$ cat config.mk
export PLATFORM = ihp-sg13g2
export DESIGN_NAME = serial_addsub_flat
export DESIGN_NICKNAME = d
export VERILOG_FILES = /design/src/rtl/serial_addsub_pkg.sv /design/src/rtl/serial_addsub_if.sv /design/src/rtl/serial_addsub_fa_cell.sv /design/src/rtl/serial_addsub.sv /design/src/flat_wrapper.sv
export SDC_FILE = /design/constraint.sdc
export NUM_CORES = 1
export LEC_CHECK = 0
export ABC_AREA = 1
export BUFFER_PORTS_ARGS = -buffer_cell sg13g2_buf_2
export CORE_ASPECT_RATIO = 0.7
export CORE_MARGIN = 30
export CORE_UTILIZATION = 50
export CTS_CLUSTER_DIAMETER = 80
export CTS_CLUSTER_SIZE = 6
export DETAILED_ROUTE_END_ITERATION = 8
export GPL_ROUTABILITY_DRIVEN = 0
export PLACE_DENSITY = 0.74
export SKIP_CTS_REPAIR_TIMING = 1
export SKIP_LAST_GASP = 1
export SYNTH_ARGS = -nofsm -noshare
export SYNTH_HDL_FRONTEND = slang
export SYNTH_SLANG_ARGS = --single-unit
$ cat constraint.sdc
create_clock -name clk -period 1 [get_ports clk]
set_input_delay 0.2 -clock clk [delete_from_list [all_inputs] [get_ports clk]]
set_output_delay 0.2 -clock clk [all_outputs]
set_load 0.1 [all_outputs]
$ cat src/rtl/serial_addsub_pkg.sv
`default_nettype none
// ============================================================================
//  Module      : serial_addsub_pkg
//  Description : Shared types and constants for the bit-serial add/subtract
//                unit (FSM state encoding and operation-select values).
//  Revision    : 1.0 - initial release
// ============================================================================
package serial_addsub_pkg;

    // Three-state controller: waiting, shifting bits, result presented.
    typedef enum logic [1:0] {
        IDLE = 2'd0,
        RUN  = 2'd1,
        DONE = 2'd2
    } state_t;

    // Operation select carried on the mode input.
    localparam logic MODE_ADD = 1'b0;
    localparam logic MODE_SUB = 1'b1;

endpackage
`default_nettype wire

$ cat src/rtl/serial_addsub_if.sv
`default_nettype none
// ============================================================================
//  Module      : serial_addsub_if
//  Description : Request/result bundle for serial_addsub. The master issues
//                operations, the slave (the arithmetic unit) returns results.
//  Revision    : 1.0 - initial release
// ============================================================================
interface serial_addsub_if #(
    parameter int WIDTH = 8
);
    logic             start;
    logic             mode;
    logic [WIDTH-1:0] a;
    logic [WIDTH-1:0] b;
    logic             busy;
    logic             done;
    logic [WIDTH-1:0] sum;
    logic             carry_out;
    logic             overflow;

    modport master (
        output start, mode, a, b,
        input  busy, done, sum, carry_out, overflow
    );

    modport slave (
        input  start, mode, a, b,
        output busy, done, sum, carry_out, overflow
    );
endinterface
`default_nettype wire

$ cat src/rtl/serial_addsub_fa_cell.sv
`default_nettype none
// ============================================================================
//  Module      : fa_cell
//  Description : Combinational 1-bit full adder; the only arithmetic element
//                of the serial datapath.
//  Revision    : 1.0 - initial release
// ============================================================================
module fa_cell (
    input  wire logic a,
    input  wire logic b,
    input  wire logic cin,
    output logic      s,
    output logic      cout
);
    // Sum and majority carry.
    always_comb begin
        s    = a ^ b ^ cin;
        cout = (a & b) | (a & cin) | (b & cin);
    end
endmodule
`default_nettype wire

$ cat src/rtl/serial_addsub.sv
`default_nettype none
// ============================================================================
//  Module      : serial_addsub
//  Description : Bit-serial two's-complement adder/subtractor. One bit per
//                clock, LSB first, through a single full-adder cell. Results
//                (sum, carry_out, overflow) are registered on entry to DONE.
//  Revision    : 1.0 - initial release
// ============================================================================
module serial_addsub #(
    parameter int WIDTH = 8
) (
    input  wire logic      clk,
    input  wire logic      rst_n,
    serial_addsub_if.slave bus
);
    import serial_addsub_pkg::*;

    localparam int              CNT_W  = $clog2(WIDTH) + 1;
    localparam logic [CNT_W-1:0] C_LAST = CNT_W'(WIDTH - 1);

    state_t             r_state;
    state_t             w_state_next;
    logic [WIDTH-1:0]   r_a;
    logic [WIDTH-1:0]   r_b;
    // Holds the low WIDTH-1 result bits; the MSB comes straight from the
    // adder in the final RUN cycle.
    logic [WIDTH-2:0]   r_res;
    logic [CNT_W-1:0]   r_cnt;
    logic               r_carry;
    logic [WIDTH-1:0]   r_sum;
    logic               r_cout;
    logic               r_ovf;

    logic               w_s;
    logic               w_cout;
    logic               w_last;
    logic               w_start_ok;
    logic [WIDTH-1:0]   w_res_full;

    // Start is honoured only outside RUN, so a request in flight is never disturbed.
    assign w_start_ok = bus.start && (r_state != RUN);
    assign w_last     = (r_state == RUN) && (r_cnt == C_LAST);
    assign w_res_full = {w_s, r_res};

    fa_cell u_fa (
        .a    (r_a[0]),
        .b    (r_b[0]),
        .cin  (r_carry),
        .s    (w_s),
        .cout (w_cout)
    );

    // State register.
    always_ff @(posedge clk) begin
        if (!rst_n) begin
            r_state <= IDLE;
        end else begin
            r_state <= w_state_next;
        end
    end

    // Next-state logic: RUN for WIDTH cycles, DONE for one, chaining on start.
    always_comb begin
        w_state_next = r_state;
        case (r_state)
            IDLE:    if (bus.start) w_state_next = RUN;
            RUN:     if (w_last)    w_state_next = DONE;
            DONE:    w_state_next = bus.start ? RUN : IDLE;
            default: w_state_next = IDLE;
        endcase
    end

    // Operand capture and bit-serial shifting; subtract uses a + ~b + 1.
    always_ff @(posedge clk) begin
        if (!rst_n) begin
            r_a     <= '0;
            r_b     <= '0;
            r_res   <= '0;
            r_cnt   <= '0;
            r_carry <= 1'b0;
        end else if (w_start_ok) begin
            r_a     <= bus.a;
            r_b     <= (bus.mode == MODE_SUB) ? ~bus.b : bus.b;
            r_res   <= '0;
            r_cnt   <= '0;
            r_carry <= bus.mode;
        end else if (r_state == RUN) begin
            r_a     <= r_a >> 1;
            r_b     <= r_b >> 1;
            r_res   <= w_res_full[WIDTH-1:1];
            r_cnt   <= r_cnt + CNT_W'(1);
            r_carry <= w_cout;
        end
    end

    // Result registers update only on the last RUN cycle; overflow compares
    // carry into the MSB (r_carry) with carry out of it.
    always_ff @(posedge clk) begin
        if (!rst_n) begin
            r_sum  <= '0;
            r_cout <= 1'b0;
            r_ovf  <= 1'b0;
        end else if (w_last) begin
            r_sum  <= w_res_full;
            r_cout <= w_cout;
            r_ovf  <= r_carry ^ w_cout;
        end
    end

    assign bus.busy      = (r_state == RUN);
    assign bus.done      = (r_state == DONE);
    assign bus.sum       = r_sum;
    assign bus.carry_out = r_cout;
    assign bus.overflow  = r_ovf;

endmodule
`default_nettype wire

$ cat src/flat_wrapper.sv
// flat-port wrapper written by rule: the top's interface ports become plain ports
module serial_addsub_flat import serial_addsub_pkg::*;
#(
    parameter int WIDTH = 8
)
  (clk, rst_n, bus_start, bus_mode, bus_a, bus_b, bus_busy, bus_done, bus_sum, bus_carry_out, bus_overflow);
  serial_addsub_if #(.WIDTH(WIDTH)) bus_i ();
  input  wire logic clk;
  input  wire logic rst_n;
  input wire logic [$bits(bus_i.start)-1:0] bus_start;
  input wire logic [$bits(bus_i.mode)-1:0] bus_mode;
  input wire logic [$bits(bus_i.a)-1:0] bus_a;
  input wire logic [$bits(bus_i.b)-1:0] bus_b;
  output wire logic [$bits(bus_i.busy)-1:0] bus_busy;
  output wire logic [$bits(bus_i.done)-1:0] bus_done;
  output wire logic [$bits(bus_i.sum)-1:0] bus_sum;
  output wire logic [$bits(bus_i.carry_out)-1:0] bus_carry_out;
  output wire logic [$bits(bus_i.overflow)-1:0] bus_overflow;
  assign bus_i.start = bus_start;
  assign bus_i.mode = bus_mode;
  assign bus_i.a = bus_a;
  assign bus_i.b = bus_b;
  assign bus_busy = bus_i.busy;
  assign bus_done = bus_i.done;
  assign bus_sum = bus_i.sum;
  assign bus_carry_out = bus_i.carry_out;
  assign bus_overflow = bus_i.overflow;
  serial_addsub #(.WIDTH(WIDTH)) u_core (.clk(clk), .rst_n(rst_n), .bus(bus_i));
endmodule
After elaboration in Yosys (flattened, before gate mapping)
Index checks and enable logic that the tools add are counted.

Memories: 0. Input bits: 20. Bits in read-only memories: 0. Bits in latches: 0. Logic and storage cells: 43. RAM bits: 0. Output and inout port bits: 12. Flip-flop bits (word level): 40.

Multipliers: 0. Mux-type cells: 11. Bitwise gates (word level): 10. Equal/unequal tests: 6. Shift-type cells: 0. Divide/modulo/power cells: 0. Magnitude comparators: 0. Reduce and logical (&&, ||, !) cells: 6. Add/sub/neg operators: 1.

Operators by type and width (number): 2-to-1 mux 8 bit (5); inverter 8 bit (1); one-hot mux 2 bit (3 select lines) (1); adder 4 x 1 -> 4 bit, second input constant (1); equality test 4 x 3 -> 1 bit, second input constant (1); 2-to-1 mux 2 bit (2); inequality test 2 x 1 -> 1 bit, second input constant (2); AND 1 bit (3); 2-to-1 mux 1 bit (3); bitwise XOR 1 bit (3); equality test 2 x 1 -> 1 bit, second input constant (1); equality test 2 bit, second input constant (1); logical AND 1 bit (2); logical NOT 2 bit (1); inequality test 2 bit, second input constant (1); OR 1 bit (2); AND reduction 2 bit (1); nonzero test 2 bit (1); OR reduction 2 bit (1); inverter 1 bit (1).

Depth between registers and ports, before layout
Gate-level depths: netlist of run 1.

Word-level depth: 5. Depth in mapped cells: 7. Mapped depth without buffers: 7.

Modules after synthesis
A second synthesis of run 1 with hierarchy kept.

Cell total of the unflattened synthesis: 255. Area, all modules: 3870.1 µm².

By module, submodules not included: serial_addsub (instances 1, area an instance 3806.6 µm², seq. area each 1959.6 µm², cells an instance 248); fa_cell (instances 1, area an instance 63.5 µm², seq. area each 0.0 µm², cells an instance 7).

Least setup slack after synthesis of run 1
No wires, ideal clock.

Kind: register to register. Start: register u_core.r_state[0]. End: register u_core.r_b[3]. Data required time: 0.874 ns. Path slack: -0.143 ns. Clock period less this slack: 1.143 ns. Library setup time: 0.126 ns. Buffers on the path: 1. Cell stages (with the launch flop): 6. Data arrival time: 1.017 ns. Cell sequence: dfrbpq_1 -> inv_2 -> nor2_2 -> buf_1 -> a22oi_1 -> a21oi_1.

Elaborated cells between the ends (all ways): 5. Those cells by class: eq/ne: 2; mux: 1; reduce/logical: 2.

RTL lines: start, declared (RTL line serial_addsub.sv:21) `state_t r_state;`; start signal, assigned (RTL line serial_addsub.sv:58) `r_state <= w_state_next;`; equality test 2 x 1 -> 1 bit; via bus_busy (RTL line flat_wrapper.sv:14) `output wire logic [$bits(bus_i.busy)-1:0] bus_busy;`; nonzero test 2 bit (no line); end signal, assigned (RTL line serial_addsub.sv:83) `r_b <= (bus.mode == MODE_SUB) ? ~bus.b : bus.b;`; end signal, assigned (RTL line serial_addsub.sv:89) `r_b <= r_b >> 1;`; end, declared (RTL line serial_addsub.sv:24) `logic [WIDTH-1:0] r_b;`.

The timed path passes the listed nets, and every way through them passes these cells. A chain may end at the register's enable or synchronous reset.

Worst setup path after layout of run 1
Start: register u_core.r_state[0]. End: output bus_busy.

Cells in the longest elaborated chain, start to end: 1.

RTL lines: equality test 2 x 1 -> 1 bit (RTL line serial_addsub.sv:110) `assign bus.busy = (r_state == RUN);`; end, declared (RTL line flat_wrapper.sv:14).

Every way passes these cells.

==> results of run 1 <==
==> metal layers <==
| metal | vias up | track usage [%] |
|---|---|---|
| Metal1 | 880 | - |
| Metal2 | 674 | 11.64 |
| Metal3 | 22 | 6.265 |
| Metal4 | 0 | 0 |
| Metal5 | - | 0 |
==> flip-flops by register name (all words and copies together), names as in the netlist <==
signal,cells
u_core.r_carry,1
u_core.r_cnt,4
u_core.bus.overflow,1
u_core.r_a,8
u_core.r_state,2
u_core.r_b,8
u_core.r_res,7
u_core.bus.carry_out,1
u_core.bus.sum,8
==> cell families (layout without fill, tap and decap cells) <==
family,Yosys count,in the layout,synth area share (%)
buffers and inverters,23,84,4.652
other,1,40,0.2115
AND/OR/NAND/NOR,83,83,19.67
AO/OA/AOI/OAI,52,52,14.57
flip-flops,40,40,57.09
XOR/XNOR,9,9,3.806
==> worst max-delay path, cell delays in order, from the launching register on <==
cell	delay [ns]
dfrbpq_2	0.20
inv_2	0.04
nor2_2	0.11
buf_8	0.11
buf_16	0.07
buf_16	0.08
==> placed cells by master, fill, tap and decap left out, types with 2 or more instances in the layout <==
cell type,instances
a21oi_1,33
buf_16,2
buf_8,3
nand2_2,2
nor2_2,4
nor3_2,3
o21ai_1,2
nor3_1,2
nor2_1,10
buf_4,9
inv_2,2
dfrbpq_1,39
a22oi_1,16
nor2b_1,6
buf_2,35
tiehi,40
nand3_1,4
xor2_1,8
buf_1,22
nand2_1,49
inv_1,11
==> cell type report <==
class | instances | area [µm²] | share of cell area, %
clock buffer | 9 | 130.6 | 2.959
tie | 40 | 290.3 | 6.576
inverter | 13 | 74.39 | 1.685
multi-input combinational | 144 | 1319 | 29.88
sequential | 40 | 1961 | 44.43
timing repair buffer | 62 | 638.7 | 14.47
==> worst paths after layout <==
| kind | end | startpoint | slack [ns] |
|---|---|---|---|
| hold / removal | u_core.bus.sum[0]$_SDFFE_PN0P_ | rst_n | 0.18 |
| setup reg to reg | u_core.r_res[5]$_SDFFE_PP0P_ | u_core.r_state[0]$_SDFFE_PN0P_ | 0.01 |
| hold reg to reg | u_core.bus.sum[3]$_SDFFE_PN0P_ | u_core.bus.sum[3]$_SDFFE_PN0P_ | 0.30 |
| setup / recovery | bus_busy | u_core.r_state[0]$_SDFFE_PN0P_ | -0.02 |
==> power by group <==
| part | switching, µW | internal (µW) |
|---|---|---|
| Sequential | 22.0 | 2230 |
| Combinational | 152 | 122 |
| Clock | 342 | 329 |
==> per-stage QoR <==
stage               utilization (%)  cells  total power (µW)  cell area (µm²)  setup WS, ns
floorplan                         -    247              2418             3721       0.05428
detailed placement            61.41    289              2506             4111       0.02517
global route                  65.94    308              3297             4414      -0.05855
CTS                           63.36    298              3170             4242       -0.2369
finish                        65.94    308              3194             4414      -0.01833
global placement              61.41    289              2500             4111       0.06449
==> flow_metrics.env, run 1 <==
export IMPL_status="finished, violations left"
export IMPL_failed_checks="setup timing"
export IMPL_fp_row_count=18
export IMPL_ys_seq_area_share_pct=57.09
export IMPL_drt_metal2_wl_um=3669
export IMPL_yosys_warnings=1
export IMPL_layout_setup_ws_ns=-0.01833
export IMPL_peakVddDrop_mv=6.070
export IMPL_hold_path_class="in -> reg"
export IMPL_fin_crit_ns=1.018
export IMPL_numPortBuffers=31
export IMPL_drv_slew=0
export IMPL_ys_types=23
export IMPL_ant_nets=0
export IMPL_r2r_cells=8
export IMPL_numCtsBuffers=9
export IMPL_die_y_um=129.3
export IMPL_dp_hpwl_um=4979
export IMPL_hold_ws_ns=0.1848
export IMPL_avgSynthCellArea_um2=16.50
export IMPL_setup_tns_ns=-0.01833
export IMPL_crit_required_ns=0.80
export IMPL_post_drt_wl_per_cell_um=20.95
export IMPL_fin_worst_skew_ns=0.003804
export IMPL_num_vias=1576
export IMPL_antenna_found_initial=0
export IMPL_post_drt_via_cell_ratio=5.117
export IMPL_drc_errors=0
export IMPL_clockRootBuffer="buf_4"
export IMPL_synth_seq_cells=40
export IMPL_synth_top_area_share_pct=57.09
export IMPL_power_leakage_uw=0.1635
export IMPL_worst_setup_path_type="reg -> out"
export IMPL_synth_area_leaders="dfrbpq_1 (57%), nand2_1 (11%), a21oi_1 (9.0%)"
export IMPL_synthCells=208
export IMPL_crit_fanout=4
export IMPL_rsz0062_at_grt="yes"
export IMPL_end_kind="output pin"
export IMPL_setup_viol=1
export IMPL_finish_net_count=330
export IMPL_tightest_slew_ns=0.2182
export IMPL_insertion_delay_ns=0.22
export IMPL_diodes=0
export IMPL_tritoncts="done"
export IMPL_firstDrtPassIters=4
export IMPL_fillers=342
export IMPL_fin_crit_sh_pct=101.8
export IMPL_cp_start_kind="register"
export IMPL_cap_violations=0
export IMPL_power_density_nw_per_um2=723.6
export IMPL_die_area_um2=20570
export IMPL_routed_wl_um=6454
export IMPL_syn_area_um2=3433
export IMPL_ios=32
export IMPL_fmax_mhz=982.0
export IMPL_wl_metal4_um=172
export IMPL_drv_fanout=0
export IMPL_synth_flop_cell="dfrbpq_1"
export IMPL_die_w_um=159.0
export IMPL_core_um2=6695
export IMPL_overflow=0
export IMPL_route_metal3_wl_um=2612
export IMPL_cp_arrival_ns=0.82
export IMPL_drive_above_1_share_pct=20.45
export IMPL_yosysMostFrequentCell="nand2_1"
export IMPL_grt_pass1_wl_um=9777
export IMPL_clk_pin_slew_ns=0.04
export IMPL_whs_path_depth=3
export IMPL_drtIter0Drc=74
export IMPL_clk_path_buf_depth=2
export IMPL_hold_viol_final=0
export IMPL_start_util_pct=51.27
export IMPL_track_usage_pct=4.283
export IMPL_clkSinkCount=40
export IMPL_synth_top_cell_by_area="dfrbpq_1"
export IMPL_area_delta_synth_final_pct=28.59
export IMPL_top_layer_used="Metal4"
export IMPL_cts_htree_levels=3
export IMPL_synth_commonest_cells="nand2_1 (50), dfrbpq_1 (40), a21oi_1 (34), a22oi_1 (16)"
export IMPL_slew_headroom_pct=91.30
export IMPL_grt_max_degree=9
export IMPL_grt_pass1_vias=1572
export IMPL_n_tap_cell=0
No activity file was read; power rests on OpenSTA's default activity.
==> run 2: changes to the inputs <==
- CTS_BUF_LIST: unset -> sg13g2_buf_8
==> run 2 against run 1 <==
Compared with the run above:
- the flow now finishes without violations
- clock power grew 56%
- die area is the same
- utilization grew 0.43 points
- maximum frequency grew 4.4%
- non-clock buffer count shrank 4
- sequential cell count is the same
- sequential share of layout area shrank 0.29 points
- via count shrank 1.7%
- cell count shrank 1.3%
- clock skew shrank 0.0025 ns
==> flow_metrics.env, run 2 (synthesis gave the netlist of run 1 again) <==
export IMPL_status="finished clean"
export IMPL_use_metal3_pct=6.348
export IMPL_clkSinkCount=40
export IMPL_finish_net_count=326
export IMPL_drive_above_1_share_pct=21.05
export IMPL_clockRootBuffer="buf_8"
export IMPL_hold_path_class="in -> reg"
export IMPL_track_usage_pct=4.317
export IMPL_metal2_usage_pct=11.52
export IMPL_grt_pass1_wl_um=9835
export IMPL_clk_path_buf_depth=2
export IMPL_cp_arrival_ns=0.78
export IMPL_cts_htree_levels=3
export IMPL_routed_wl_um=6359
export IMPL_ant_nets=0
export IMPL_worst_setup_path_type="reg -> out"
export IMPL_diodes=0
export IMPL_drv_fanout=0
export IMPL_hold_viol_final=0
export IMPL_power_leakage_uw=0.1649
export IMPL_dp_hpwl_um=4979
export IMPL_layout_setup_ws_ns=0.02471
export IMPL_grt_max_degree=9
export IMPL_n_tap_cell=0
export IMPL_fp_row_count=18
export IMPL_slew_headroom_pct=91.30
export IMPL_antenna_found_initial=0
export IMPL_start_util_pct=51.27
export IMPL_clk_pin_slew_ns=0.03
export IMPL_gr_usage_metal4_pct=0.1591
export IMPL_top_usage_layer="Metal2"
export IMPL_drc_errors=0
export IMPL_hold_ws_ns=0.2373
export IMPL_end_kind="output pin"
export IMPL_fmax_mhz=1025
export IMPL_post_drt_via_cell_ratio=5.095
export IMPL_fin_util_pct=66.37
export IMPL_core_um2=6695
export IMPL_post_drt_wl_per_cell_um=20.92
export IMPL_die_y_um=129.3
export IMPL_layout_commonest_cell="nand2_1"
export IMPL_cap_violations=0
export IMPL_fin_crit_ns=0.9753
export IMPL_tightest_slew_ns=0.2181
export IMPL_pre_cts_slack_ns=0.02517
export IMPL_setup_viol=0
export IMPL_die_area_um2=20570
export IMPL_grt_pass1_vias=1592
export IMPL_fin_worst_skew_ns=0.001295
export IMPL_numCtsBuffers=9
export IMPL_firstDrtPassIters=4
export IMPL_crit_required_ns=0.80
export IMPL_fillers=335
export IMPL_dpl_cell_area_um2=4111
export IMPL_num_vias=1549
export IMPL_final_cell_mix="nand2_1 (49), tiehi (40), dfrbpq_1 (39)"
export IMPL_numPortBuffers=31
export IMPL_area_delta_synth_final_pct=29.44
export IMPL_drv_slew=0
export IMPL_p_total_uw=3575
export IMPL_rsz0062_at_grt="yes"
export IMPL_power_density_nw_per_um2=804.5
export IMPL_drtIter0Drc=60
export IMPL_tritoncts="done"
export IMPL_fin_area_um2=4443
export IMPL_crit_fanout=8
export IMPL_insertion_delay_ns=0.17
export IMPL_ios=32
export IMPL_peakVddDrop_mv=5.964
export IMPL_cp_start_kind="register"
export IMPL_die_w_um=159.0
export IMPL_fin_crit_sh_pct=97.53
export IMPL_overflow=0
==> run 2: cell count changes in the layout (fill, tap and decap cells not counted), sizes merged <==
cell / before / now
buf: 71 / 67
==> run 2: per-stage QoR <==
step                      instances  TNS (ns)
after floorplan                 247         0
after detailed placement        289         0
after global routing            304  -0.07446
final                           304         0
after CTS                       298   -0.1784
after global placement          289         0
==> run 2: worst max-delay path, stage by stage, from the launching register on <==
cell,delay (ns)
dfrbpq_2,0.19
inv_2,0.03
nor2_2,0.11
buf_8,0.11
buf_8,0.08
buf_16,0.08
==> run 2: final cells by class <==
cell class                      instances  area [µm²]  area share, %
Clock buffer                            9       212.3          4.777
Inverter                               13       74.39          1.674
Multi-Input combinational cell        144        1319          29.69
Sequential cell                        40        1961          44.14
Tie cell                               40       290.3          6.533
Timing Repair Buffer                   58       586.1          13.19
==> run 2: final timing paths <==
path,from,endpoint,slack [ns],cells past startpoint
min,rst_n,u_core.bus.sum[0]$_SDFFE_PN0P_,0.24,3
max reg2reg,u_core.r_state[0]$_SDFFE_PN0P_,u_core.r_cnt[1]$_SDFFE_PP0P_,0.04,8
min reg2reg,u_core.bus.sum[0]$_SDFFE_PN0P_,u_core.bus.sum[0]$_SDFFE_PN0P_,0.29,2
max,u_core.r_state[0]$_SDFFE_PN0P_,bus_busy,0.02,5
==> run 2: routing by layer <==
metal | wire (µm) | part of all wire (%)
Metal3 | 2588 | 41
Metal2 | 3680 | 58
Metal4 | 91 | 1.4
Metal5 | 0 | 0
==> run 2: report_power, final <==
part,internal (µW),switching (µW)
Clock,659,394
Combinational,117,150
Sequential,2230,21.6
Total,3010,566
